### src/rtl/l1_store_l2_port.sv
// l1_store_l2_port: forwards store / store_sync / flush requests from the L1
// store queue to the L2 request channel through a single registered packet
// slot, tracks outstanding entries per thread, and returns store-class
// completions from the L2 response channel to the store queue.
//
// Ports:
//   clk, reset                  clock, asynchronous active-low reset
//   sq_dequeue_*                store queue dequeue request; ack is combinational
//   l2_request_*                outbound packet (valid/ready handshake)
//   l2_response_*               inbound response beats (type 3 ignored)
//   storebuf_l2_response_*      1-cycle completion pulse with idx/status
//   storebuf_l2_sync_success    sync status for store_sync completions
//   port_error                  sticky protocol error, cleared only by reset
module l1_store_l2_port #(
    parameter int unsigned THREADS    = 4,
    parameter int unsigned LINE_BYTES = 64,
    parameter int unsigned ADDR_WIDTH = 32,
    localparam int unsigned ID_W      = (THREADS > 1) ? $clog2(THREADS) : 1,
    localparam int unsigned DATA_W    = 8 * LINE_BYTES
) (
    input  logic                  clk,
    input  logic                  reset,
    input  logic                  sq_dequeue_ready,
    input  logic [ADDR_WIDTH-1:0] sq_dequeue_addr,
    input  logic [ID_W-1:0]       sq_dequeue_idx,
    input  logic [LINE_BYTES-1:0] sq_dequeue_mask,
    input  logic [DATA_W-1:0]     sq_dequeue_data,
    input  logic                  sq_dequeue_synchronized,
    input  logic                  sq_dequeue_flush,
    output logic                  sq_dequeue_ack,
    output logic                  l2_request_valid,
    input  logic                  l2_request_ready,
    output logic [1:0]            l2_request_type,
    output logic [ID_W-1:0]       l2_request_id,
    output logic [ADDR_WIDTH-1:0] l2_request_addr,
    output logic [LINE_BYTES-1:0] l2_request_mask,
    output logic [DATA_W-1:0]     l2_request_data,
    input  logic                  l2_response_valid,
    input  logic [1:0]            l2_response_type,
    input  logic [ID_W-1:0]       l2_response_id,
    input  logic                  l2_response_status,
    output logic                  storebuf_l2_response_valid,
    output logic [ID_W-1:0]       storebuf_l2_response_idx,
    output logic                  storebuf_l2_sync_success,
    output logic                  port_error
);

    localparam logic [1:0] TYPE_STORE = 2'd0;
    localparam logic [1:0] TYPE_SYNC  = 2'd1;
    localparam logic [1:0] TYPE_FLUSH = 2'd2;
    localparam logic [1:0] TYPE_OTHER = 2'd3;

    typedef enum logic [0:0] {
        EMPTY = 1'b0,
        FULL  = 1'b1
    } state_t;

    state_t             state;
    state_t             state_next;
    logic [THREADS-1:0] outstanding;
    logic [THREADS-1:0] outstanding_next;
    logic [1:0]         sent_type [THREADS];
    logic [1:0]         req_type;
    logic               rsp_class;
    logic               rsp_known;
    logic               rsp_mismatch;

    // Packet slot state register
    always_ff @(posedge clk or negedge reset) begin
        if (!reset) begin
            state <= EMPTY;
        end else begin
            state <= state_next;
        end
    end

    // Accept decision and slot next-state; ack uses pre-edge outstanding bits
    always_comb begin
        state_next     = state;
        sq_dequeue_ack = 1'b0;
        if (sq_dequeue_ready && !outstanding[sq_dequeue_idx] &&
            ((state == EMPTY) || l2_request_ready)) begin
            sq_dequeue_ack = 1'b1;
        end
        case (state)
            EMPTY: if (sq_dequeue_ack) state_next = FULL;
            FULL:  if (l2_request_ready && !sq_dequeue_ack) state_next = EMPTY;
            default: state_next = EMPTY;
        endcase
    end

    assign l2_request_valid = (state == FULL);

    // Request type: flush wins over synchronized
    always_comb begin
        req_type = TYPE_STORE;
        if (sq_dequeue_flush) begin
            req_type = TYPE_FLUSH;
        end else if (sq_dequeue_synchronized) begin
            req_type = TYPE_SYNC;
        end
    end

    // Response classification
    always_comb begin
        rsp_class    = l2_response_valid && (l2_response_type != TYPE_OTHER);
        rsp_known    = outstanding[l2_response_id];
        rsp_mismatch = (sent_type[l2_response_id] != l2_response_type);
    end

    // Outstanding update: response clear and accept set never share an id
    always_comb begin
        outstanding_next = outstanding;
        if (rsp_class && rsp_known) begin
            outstanding_next[l2_response_id] = 1'b0;
        end
        if (sq_dequeue_ack) begin
            outstanding_next[sq_dequeue_idx] = 1'b1;
        end
    end

    // Packet register, tracking state and completion outputs
    always_ff @(posedge clk or negedge reset) begin
        if (!reset) begin
            l2_request_type            <= TYPE_STORE;
            l2_request_id              <= '0;
            l2_request_addr            <= '0;
            l2_request_mask            <= '0;
            l2_request_data            <= '0;
            outstanding                <= '0;
            for (int i = 0; i < int'(THREADS); i++) begin
                sent_type[i] <= TYPE_STORE;
            end
            storebuf_l2_response_valid <= 1'b0;
            storebuf_l2_response_idx   <= '0;
            storebuf_l2_sync_success   <= 1'b0;
            port_error                 <= 1'b0;
        end else begin
            if (sq_dequeue_ack) begin
                l2_request_type           <= req_type;
                l2_request_id             <= sq_dequeue_idx;
                l2_request_addr           <= sq_dequeue_addr;
                l2_request_mask           <= sq_dequeue_mask;
                l2_request_data           <= sq_dequeue_data;
                sent_type[sq_dequeue_idx] <= req_type;
            end
            outstanding <= outstanding_next;

            storebuf_l2_response_valid <= rsp_class && rsp_known;
            storebuf_l2_sync_success   <= rsp_class && rsp_known &&
                                          (l2_response_type == TYPE_SYNC) &&
                                          l2_response_status;
            if (rsp_class && rsp_known) begin
                storebuf_l2_response_idx <= l2_response_id;
            end

            // Unknown id or type mismatch both flag; mismatches still complete
            if (rsp_class && (!rsp_known || rsp_mismatch)) begin
                port_error <= 1'b1;
            end
        end
    end

endmodule

### config.mk
export PLATFORM = ihp-sg13g2
export DESIGN_NAME = l1_store_l2_port
export DESIGN_NICKNAME = d
export VERILOG_FILES = /design/src/rtl/l1_store_l2_port.sv
export SDC_FILE = /design/constraint.sdc
export NUM_CORES = 1
export LEC_CHECK = 0
export BUFFER_PORTS_ARGS = -buffer_cell sg13g2_buf_4
export CELL_PAD_IN_SITES_DETAIL_PLACEMENT = 1
export CELL_PAD_IN_SITES_GLOBAL_PLACEMENT = 1
export CORE_AREA = 18 18 405 408
export CTS_BUF_LIST = sg13g2_buf_16
export CTS_CLUSTER_SIZE = 6
export DETAILED_ROUTE_END_ITERATION = 10
export DIE_AREA = 0 0 423 426
export PLACE_DENSITY = 0.72
export SLEW_MARGIN = 5
export SYNTH_ARGS = -nofsm -noshare
export SYNTH_HDL_FRONTEND = slang
export SYNTH_SLANG_ARGS = --single-unit
### constraint.sdc
create_clock -name clk -period 1.8 [get_ports clk]
set_clock_uncertainty 0.05 [all_clocks]
set_input_delay 0.36 -clock clk [delete_from_list [all_inputs] [get_ports clk]]
set_output_delay 0.36 -clock clk [all_outputs]
set_load 0.03 [all_outputs]
## After elaboration in Yosys (flattened, before gate mapping)

Index checks and enable logic that the tools add are counted.

| operators by class | value |
|---|---|
| equal/unequal tests | 3 |
| order comparisons | 7 |
| bitwise gates (word level) | 6 |
| mux-type cells | 22 |
| reduce and logical (&&, ||, !) cells | 16 |

Operators by type and width:

| operator | number |
|---|---|
| logical AND 1 bit | 11 |
| bitwise mux 8 bit | 1 |
| two-way mux 1 bit | 8 |
| two-way mux 2 bit | 4 |
| two-way mux 4 bit | 2 |
| >= comparator 3 bit (second input constant) | 2 |
| < comparator 2 x 3 -> 1 bit (second input constant) | 2 |
| NOT 2 -> 3 bit | 2 |
| AND 4 bit | 1 |
| binary-select mux 1 bit (select 2 bit) | 2 |
| binary-select mux 2 bit (select 2 bit) | 1 |
| demux 1 bit (select 2 bit) | 2 |
| demux 2 bit (select 2 bit) | 1 |
| >= comparator 2 x 1 -> 1 bit (second input constant) | 2 |
| NOT 4 bit | 1 |
| OR 4 bit | 1 |
| zero test 1 bit | 3 |
| < comparator 3 x 1 -> 1 bit (second input constant) | 1 |
| == test 2 x 1 -> 1 bit (second input constant) | 1 |
| logical OR 1 bit | 2 |
| != test 2 bit | 1 |
| != test 2 bit (second input constant) | 1 |
| case mux 1 bit (2 select lines) | 1 |
| NOT 1 bit | 1 |

| storage, ports and cells | value |
|---|---|
| register bits | 630 |
| output and inout bits | 619 |
| input port bits | 622 |

## Logic depth before layout (Yosys ltp)

Gate-level depths: netlist of run 1.

| depth | value |
|---|---|
| depth after elaboration | 10 |
| mapped depth | 7 |

## Worst setup path after synthesis of run 1

OpenSTA, ideal clock, no wires.

| path | value |
|---|---|
| path kind | input -> output |
| start point | input port sq_dequeue_idx[0] |
| end point | output port sq_dequeue_ack |
| arrival | 1,108 ps |
| path buffers | 3 |
| setup slack | 282 ps |
| stages | 6 |
| cell sequence | mux4_1 > nand3b_1 > buf_4 > buf_8 > buf_4 > inv_1 |

| on the way | value |
|---|---|
| cells in the longest elaborated chain, start to end | 6 |

Ends and longest elaborated chain:

| item | RTL line | source |
|---|---|---|
| start: declaration | 25 | `input logic [ID_W-1:0] sq_dequeue_idx,` |
| binary-select mux 1 bit (select 2 bit) | 81 | `if (sq_dequeue_ready && !outstanding[sq_dequeue_idx] &&` |
| two-way mux 1 bit (not written as such) | 81 |  |
| zero test 1 bit | 81 |  |
| logical AND 1 bit (2 in a row) | 81 |  |
| two-way mux 1 bit | 81 |  |
| end: declaration | 30 | `output logic sq_dequeue_ack,` |

Every way passes these cells. The select of a mux whose other input is x is not followed.

## Worst setup path in the final report of run 1

| path | value |
|---|---|
| start point | register outstanding[3] |
| end point | output port sq_dequeue_ack |

| on the way | value |
|---|---|
| cells in the longest elaborated chain, start to end | 6 |

Ends and longest elaborated chain:

| item | RTL line | source |
|---|---|---|
| start: declaration | 60 | `logic [THREADS-1:0] outstanding;` |
| start signal: assignment | 147 | `outstanding <= outstanding_next;` |
| binary-select mux 1 bit (select 2 bit) | 81 |  |
| two-way mux 1 bit (not written as such) | 81 |  |
| zero test 1 bit | 81 |  |
| logical AND 1 bit (2 in a row) | 81 |  |
| two-way mux 1 bit | 81 |  |

Every way passes these cells. The select of a mux whose other input is x is not followed.

==> metrics.json, run 1 <==
{
  "clkTransAtPathRegs": {"value": 0.02, "unit": "ns"},
  "tap-cell-count": {"value": 0},
  "total_switching_power": {"value": 0.0203, "unit": "W"},
  "total_cts_buffers": {"value": 122},
  "power.density": {"value": 1030, "unit": "nW/um2"},
  "ant_nets": {"value": 0},
  "startpoint_of_the_worst_register_to_register_path": {"value": "outstanding[3]"},
  "hold_viol": {"value": 0},
  "ctsHoldBuffers": {"value": 0},
  "grt_first_pass_wirelength": {"value": 218, "unit": "mm"},
  "synth.avg_cell_area": {"value": 32.4, "unit": "um2"},
  "grt_pass1_vias": {"value": 19800},
  "cts_setup_buffers": {"value": 1},
  "insertedDiodeCount": {"value": 0},
  "ir_worst_vdd": {"value": 0.0146, "unit": "V"},
  "numClockSinks": {"value": 630},
  "synth_area": {"value": 44300, "unit": "um2"},
  "sw_frac_of_total": {"value": 28.5, "unit": "%"},
  "final_max_slew_viol_count": {"value": 0},
  "drv_fanout": {"value": 1},
  "cell_type_contributing_the_most_total_cell_area_after_synthesis": {"value": "dfrbpq_1"},
  "r2r_cells": {"value": 8},
  "pin_count": {"value": 1241},
  "least_margin_pin_slew": {"value": 0.315, "unit": "ns"},
  "vias": {"value": 17600},
  "globalRouteOverflowTotal": {"value": 0},
  "critical_path.cell_chain": {"value": "mux4_1 -> nand3b_1 -> buf_8 -> inv_1 -> buf_4"},
  "final.setup.tns": {"value": 0, "unit": "ns"},
  "pwr-share-seq": {"value": 44.3, "unit": "%"},
  "post-route-drc-count": {"value": 0},
  "initial_core_util": {"value": 29.7, "unit": "%"},
  "final_nets": {"value": 3533},
  "share_of_yosys_cell_area_claimed_by_the_top_area_cell_type": {"value": 69.7, "unit": "%"},
  "placed_cells_incl_taps": {"value": 2786},
  "total_wirelength_of_the_detailed_routed_design": {"value": 166, "unit": "mm"},
  "worst-r2r-setup-slack": {"value": 0.35, "unit": "ns"},
  "synthesis.yosys.warnings": {"value": 1},
  "most_common_cell_after_layout_fill_and_taps_aside": {"value": "buf_4"},
  "gr-usage-all-layers": {"value": 11.5, "unit": "%"},
  "instances_no_fill": {"value": 2916},
  "path_type_of_the_worst_setup_path": {"value": "flip-flop to primary output"},
  "critPathSlowestCell": {"value": "mux4_1"},
  "unrepaired_setup_endpoints_after_global_routing": {"value": "no"},
  "critical_path_data_arrival_time": {"value": 1.22, "unit": "ns"},
  "leading_cell_types_in_the_layout_fill_and_taps_excluded": {"value": "buf_4, dfrbpq_1, mux2_1"},
  "dieArea": {"value": 180000, "unit": "um2"},
  "detail_route.vias_per_cell": {"value": 6.04},
  "cts_resized": {"value": 0},
  "dr_wl_cell": {"value": 57.0, "unit": "um"},
  "critical_path_peak_fanout": {"value": 8},
  "detailedPlacementHpwl": {"value": 144, "unit": "mm"},
  "synthToLayoutAreaGrowth": {"value": 56.0, "unit": "%"},
  "finalCriticalPeriod": {"value": 1.63, "unit": "ns"},
  "drt-pass1-iter-count": {"value": 4},
  "worst_hold_path.num_cells": {"value": 2},
  "data_required_time_at_the_worst_endpoint": {"value": 1.39, "unit": "ns"},
  "r2r_end": {"value": "l2_request_data[115]"},
  "port_buffers": {"value": 1240},
  "cts-root-to-sink-buffers": {"value": 3},
  "area_of_the_core": {"value": 149000, "unit": "um2"},
  "antenna_found_initial": {"value": 0},
  "endpoint_kind": {"value": "primary output"},
  "largest_delay_share_family_worst_path": {"value": "buffers and inverters"},
  "hold_end": {"value": "storebuf_l2_sync_success"},
  "timing.final.crit_share": {"value": 90.4, "unit": "%"},
  "p_total": {"value": 0.0710, "unit": "W"},
  "max_slew_margin": {"value": 87.5, "unit": "%"},
  "failed_checks": {"value": "max-fanout violations"},
  "grt_start_max_net_pins": {"value": 17},
  "biggest_cell_delay_along_the_critical_path": {"value": 0.21, "unit": "ns"},
  "ys_seq_area_share": {"value": 69.7, "unit": "%"},
  "ys_types": {"value": 21},
  "final_setup_violations": {"value": 0},
  "cts_tree": {"value": "built"},
  "cts_root_buffer": {"value": "buf_16"},
  "max_cap_violations": {"value": 0},
  "hold_slack": {"value": 0.137, "unit": "ns"},
  "hold_wc_startpoint": {"value": "l2_response_status"},
  "synth_area_leaders": {"value": "dfrbpq_1, mux2_1, buf_8"},
  "drt-initial-drc-count": {"value": 841},
  "place.gp.congestion": {"value": 0.658},
  "worst_hold_path_type": {"value": "primary input to flip-flop"},
  "outcome": {"value": "finished with violations"},
  "die_width": {"value": 423, "unit": "um"},
  "cts_htree_levels": {"value": 4},
  "clock.fmax": {"value": 614, "unit": "MHz"},
  "cp.buffers_inverters": {"value": 3},
  "floorplan.rows": {"value": 102},
  "synth-seq-cells": {"value": 630},
  "internal_power_of_the_cells": {"value": 0.0508, "unit": "W"},
  "total_leakage_power": {"value": 5520, "unit": "nW"},
  "post_route_cells_drive_above_1_share": {"value": 50.7, "unit": "%"},
  "fill_cells": {"value": 8832},
  "combinational_share_of_power": {"value": 34.4, "unit": "%"},
  "critical_path.startpoint_type": {"value": "flip-flop"},
  "netlist_instances": {"value": 1368},
  "synth_fp_nets": {"value": 1990},
  "die_y": {"value": 426, "unit": "um"},
  "clock_latency_at_the_later_pin_of_the_worst_skew_pair": {"value": 0.34, "unit": "ns"},
  "power.share.clock": {"value": 21.3, "unit": "%"}
}
-- stage by stage --
step / setup slack [ns] / util [%] / area (um2)
after floorplan: 0.282 / - / 44300
after global placement: 0.0782 / 42.5 / 63300
after detailed placement: 0.0258 / 42.5 / 63300
after CTS: 0.0603 / 46.4 / 69100
after global routing: 0.00999 / 46.4 / 69100
final: 0.172 / 46.4 / 69100
-- cells in the mapped netlist, drive strengths merged --
cell type	n
mux4	4
nor2	1
nor2b	2
dfrbpq	630
nor3	4
and4	1
a21o	5
nand2b	2
o21ai	5
nand2	4
nand3	2
or3	1
mux2	620
inv	9
nand4	1
nand3b	3
a21oi	1
buf	73
-- kinds of logic after synthesis --
kind of cell / after synthesis / share of synthesized area, %
flip-flops: 630 / 69.7
multiplexers: 624 / 25.7
buffers and inverters: 82 / 3.82
AND/OR/NAND/NOR: 21 / 0.524
AO/OA/AOI/OAI: 11 / 0.266
-- power groups by stage --
stage / Sequential [W] / Clock [W] / Combinational [W]
after floorplan: 0.0368 / 0 / 0.00637
after global placement: 0.0314 / 0 / 0.0243
after detailed placement: 0.0315 / 0 / 0.0245
after CTS: 0.0316 / 0.0152 / 0.0246
after global routing: 0.0321 / 0.0157 / 0.0255
final: 0.0315 / 0.0151 / 0.0244
-- layer usage --
layer	track usage, %	wire length, um
Metal4	0.317	2660
Metal3	18.1	72600
Metal2	28.6	90800
Metal5	0	5
-- final cells by class --
cell class / count / area (um2) / area share [%]
Sequential cell: 630 / 30900 / 44.6
Clock buffer: 129 / 5850 / 8.46
Inverter: 9 / 49.0 / 0.0709
Multi-Input combinational cell: 656 / 11800 / 17.0
Timing Repair Buffer: 1492 / 20600 / 29.8
-- sequential cells by signal (all words and copies together), names as in the netlist --
signal	flops
l2_request_mask	64
storebuf_l2_sync_success	1
storebuf_l2_response_valid	1
l2_request_data	512
l2_request_type	2
l2_request_addr	32
storebuf_l2_response_idx	2
l2_request_id	2
sent_type	8
port_error	1
l2_request_valid	1
outstanding	4
-- worst max path at each step --
stage	slack, ns	to	from	depth (start not counted)
2_1_floorplan	0.28	sq_dequeue_ack	sq_dequeue_idx[0]	6
3_3_place_gp	0.08	l2_request_data[27]	sq_dequeue_idx[0]	8
3_5_place_dp	0.03	l2_request_addr[8]	sq_dequeue_idx[0]	7
4_1_cts	0.06	sq_dequeue_ack	outstanding[3]	5
5_1_grt	0.01	sq_dequeue_ack	outstanding[3]	5
6_report	0.17	sq_dequeue_ack	outstanding[3]	5
No activity file was read; power rests on OpenSTA's default activity.
==> inputs of run 2 (changes only) <==
==> constraint.sdc (replaced) <==
create_clock -name clk -period 2 [get_ports clk]
set_clock_uncertainty 0.05 [all_clocks]
set_input_delay 0.4 -clock clk [delete_from_list [all_inputs] [get_ports clk]]
set_output_delay 0.4 -clock clk [all_outputs]
set_load 0.03 [all_outputs]
==> run 2 against run 1 <==
The flow still finishes with violations (max-fanout violations). Non-clock buffer count stayed put. Global-route usage shrank 0.091 points. First-iteration DRC count rose by 17%. Critical endpoint unchanged. Largest cell class unchanged. Largest power group unchanged. Highest routed layer is now Metal4.
==> metrics.json, run 2 (same netlist as run 1, synthesis figures left out) <==
{
  "port_buffers": {"value": 1240, "change": "unchanged"},
  "unrepaired_setup_endpoints_after_global_routing": {"value": "no", "change": "unchanged"},
  "post_route_cells_drive_above_1_share": {"value": 49.3, "unit": "%", "change": "was 50.7%"},
  "hold_slack": {"value": 0.186, "unit": "ns", "change": "was 0.137 ns"},
  "detail_route.vias_per_cell": {"value": 6.01, "change": "was 6.04"},
  "data_required_time_at_the_worst_endpoint": {"value": 1.55, "unit": "ns", "change": "was 1.39 ns"},
  "pwr-share-seq": {"value": 44.5, "unit": "%", "change": "was 44.3%"},
  "largest-register": {"value": "l2_request_data", "change": "unchanged"},
  "cts-root-to-sink-buffers": {"value": 3, "change": "unchanged"},
  "power.share.clock": {"value": 21.3, "unit": "%", "change": "about the same"},
  "sw_frac_of_total": {"value": 28.6, "unit": "%", "change": "was 28.5%"},
  "cts_tree": {"value": "built", "change": "unchanged"},
  "endpoint_kind": {"value": "primary output", "change": "unchanged"},
  "leading_cell_types_in_the_layout_fill_and_taps_excluded": {"value": "buf_4, dfrbpq_1, mux2_1", "change": "unchanged"},
  "final_max_slew_viol_count": {"value": 0, "change": "unchanged"},
  "dpl_worst_slack": {"value": 0.113, "unit": "ns", "change": "was 0.0258 ns"},
  "synthToLayoutAreaGrowth": {"value": 55.3, "unit": "%", "change": "was 56.0%"},
  "worst_slack": {"value": 0.235, "unit": "ns", "change": "was 0.172 ns"},
  "gr-usage-all-layers": {"value": 11.4, "unit": "%", "change": "was 11.5%"},
  "drv_fanout": {"value": 1, "change": "unchanged"},
  "initial_core_util": {"value": 29.7, "unit": "%", "change": "unchanged"},
  "dieArea": {"value": 180000, "unit": "um2", "change": "unchanged"},
  "combinational_share_of_power": {"value": 34.2, "unit": "%", "change": "was 34.4%"},
  "critical_path_data_arrival_time": {"value": 1.31, "unit": "ns", "change": "was 1.22 ns"},
  "place.gp.congestion": {"value": 0.641, "change": "was 0.658"},
  "numClockSinks": {"value": 630, "change": "unchanged"},
  "largest_register_ffs": {"value": 512, "change": "unchanged"},
  "total_switching_power": {"value": 0.0182, "unit": "W", "change": "was 0.0203 W"},
  "max_slew_margin": {"value": 89.7, "unit": "%", "change": "was 87.5%"},
  "final_nets": {"value": 3533, "change": "unchanged"},
  "cts_root_buffer": {"value": "buf_16", "change": "unchanged"},
  "post-route-drc-count": {"value": 0, "change": "unchanged"},
  "grt_start_max_net_pins": {"value": 17, "change": "unchanged"},
  "total_cts_buffers": {"value": 122, "change": "unchanged"},
  "insertedDiodeCount": {"value": 0, "change": "unchanged"},
  "worst_hold_path_type": {"value": "primary input to flip-flop", "change": "unchanged"},
  "total_leakage_power": {"value": 5530, "unit": "nW", "change": "was 5520 nW"},
  "internal_power_of_the_cells": {"value": 0.0455, "unit": "W", "change": "was 0.0508 W"},
  "vias": {"value": 17500, "change": "was 17,600"},
  "max_cap_violations": {"value": 0, "change": "unchanged"},
  "clkTransAtPathRegs": {"value": 0.02, "unit": "ns", "change": "about the same"},
  "clock_latency_at_the_later_pin_of_the_worst_skew_pair": {"value": 0.34, "unit": "ns", "change": "about the same"},
  "ctsHoldBuffers": {"value": 0, "change": "unchanged"},
  "die_width": {"value": 423, "unit": "um", "change": "unchanged"},
  "detailedPlacementHpwl": {"value": 144, "unit": "mm", "change": "about the same"},
  "dr_wl_cell": {"value": 56.4, "unit": "um", "change": "was 57.0 um"},
  "area_of_the_core": {"value": 149000, "unit": "um2", "change": "unchanged"},
  "cts_htree_levels": {"value": 4, "change": "unchanged"},
  "globalRouteOverflowTotal": {"value": 0, "change": "unchanged"},
  "ir_worst_vdd": {"value": 0.0174, "unit": "V", "change": "was 0.0146 V"},
  "cts_resized": {"value": 0, "change": "unchanged"},
  "outcome": {"value": "finished with violations", "change": "unchanged"},
  "largest_registers": {"value": "l2_request_data x512, l2_request_mask x64, l2_request_addr x32", "change": "unchanged"},
  "finalCriticalPeriod": {"value": 1.76, "unit": "ns"},
  "most_common_cell_after_layout_fill_and_taps_aside": {"value": "buf_4", "change": "unchanged"},
  "critical_path.startpoint_type": {"value": "flip-flop", "change": "unchanged"},
  "clock.fmax": {"value": 567, "unit": "MHz"},
  "drt-initial-drc-count": {"value": 982, "change": "was 841"},
  "final_setup_violations": {"value": 0, "change": "unchanged"},
  "die_y": {"value": 426, "unit": "um", "change": "unchanged"},
  "post_layout_instance_area": {"value": 68800, "unit": "um2", "change": "was 69,100 um2"},
  "dpl-instance-area": {"value": 62900, "unit": "um2", "change": "was 63,300 um2"},
  "floorplan.rows": {"value": 102, "change": "unchanged"},
  "final.setup.tns": {"value": 0, "unit": "ns", "change": "unchanged"},
  "timing.final.crit_share": {"value": 88.2, "unit": "%"},
  "tap-cell-count": {"value": 0, "change": "unchanged"},
  "pin_count": {"value": 1241, "change": "unchanged"},
  "drt-pass1-iter-count": {"value": 5, "change": "was 4"},
  "power.density": {"value": 927, "unit": "nW/um2", "change": "was 1030 nW/um2"},
  "cts_setup_buffers": {"value": 0, "change": "was 1"},
  "grt_first_pass_wirelength": {"value": 216, "unit": "mm", "change": "was 218 mm"},
  "failed_checks": {"value": "max-fanout violations", "change": "unchanged"},
  "critical_path_peak_fanout": {"value": 8, "change": "unchanged"},
  "antenna_found_initial": {"value": 0, "change": "unchanged"},
  "grt_pass1_vias": {"value": 19600, "change": "was 19,800"},
  "path_type_of_the_worst_setup_path": {"value": "flip-flop to primary output", "change": "unchanged"},
  "least_margin_pin_slew": {"value": 0.258, "unit": "ns", "change": "was 0.315 ns"},
  "ant_nets": {"value": 0, "change": "unchanged"},
  "total_wirelength_of_the_detailed_routed_design": {"value": 165, "unit": "mm", "change": "was 166 mm"},
  "hold_viol": {"value": 0, "change": "unchanged"}
}
[run 2: cell types whose count changed in the layout (fill, tap and decap cells not counted)]
cell and change:
buf_8 -15, buf_1 +40, buf_2 -14, buf_4 -11
[run 2: path summary, 6_finish.rpt]
kind | to | cells past startpoint | slack, ns | startpoint
setup / recovery | sq_dequeue_ack | 5 | 0.24 | outstanding[2]
hold / removal | storebuf_l2_sync_success | 2 | 0.19 | l2_response_status
setup reg to reg | l2_request_data[130] | 7 | 0.46 | outstanding[2]
hold reg to reg | port_error | 1 | 0.25 | port_error
max in group asynchronous | l2_request_data[70] | 4 | 0.90 | reset
min in group asynchronous | l2_request_valid | 2 | 0.38 | reset
[run 2: worst max-delay path, cell delays in order, from the launching register on]
cell	delay, ns
dfrbpq_1	0.19
mux4_1	0.21
nand3b_1	0.21
buf_8	0.16
inv_1	0.07
buf_4	0.12
[run 2: stage by stage]
| step | std cells | power, W | utilization [%] |
|---|---|---|---|
| floorplan | 1368 | 0.0389 | - |
| global placement | 2785 | 0.0499 | 42.2 |
| detailed placement | 2787 | 0.0503 | 42.2 |
| CTS | 2916 | 0.0641 | 46.2 |
| global route | 2916 | 0.0658 | 46.2 |
| finish | 2916 | 0.0638 | 46.2 |
[run 2: power groups by stage]
stage          Clock (W)  Combinational (W)  Sequential, W
2_1_floorplan          0            0.00574         0.0331
3_3_place_gp           0             0.0217         0.0282
3_5_place_dp           0             0.0219         0.0284
4_1_cts           0.0137             0.0220         0.0284
5_1_grt           0.0141             0.0228         0.0289
6_report          0.0136             0.0218         0.0284
[run 2: final cells by class]
class                           instances  area [um2]
Fill cell                            8831       80200
Inverter                                9        49.0
Timing Repair Buffer                 1492       20300
Clock buffer                          129        5850
Sequential cell                       630       30900
Multi-Input combinational cell        656       11800
[run 2: metal layers]
layer | routed length (um) | vias up | track usage [%]
Metal3 | 72000 | 168 | 17.9
Metal4 | 1830 | 0 | 0.224
Metal2 | 90800 | 8818 | 28.5
Metal5 | 0 | - | 0
Metal1 | - | 8533 | -
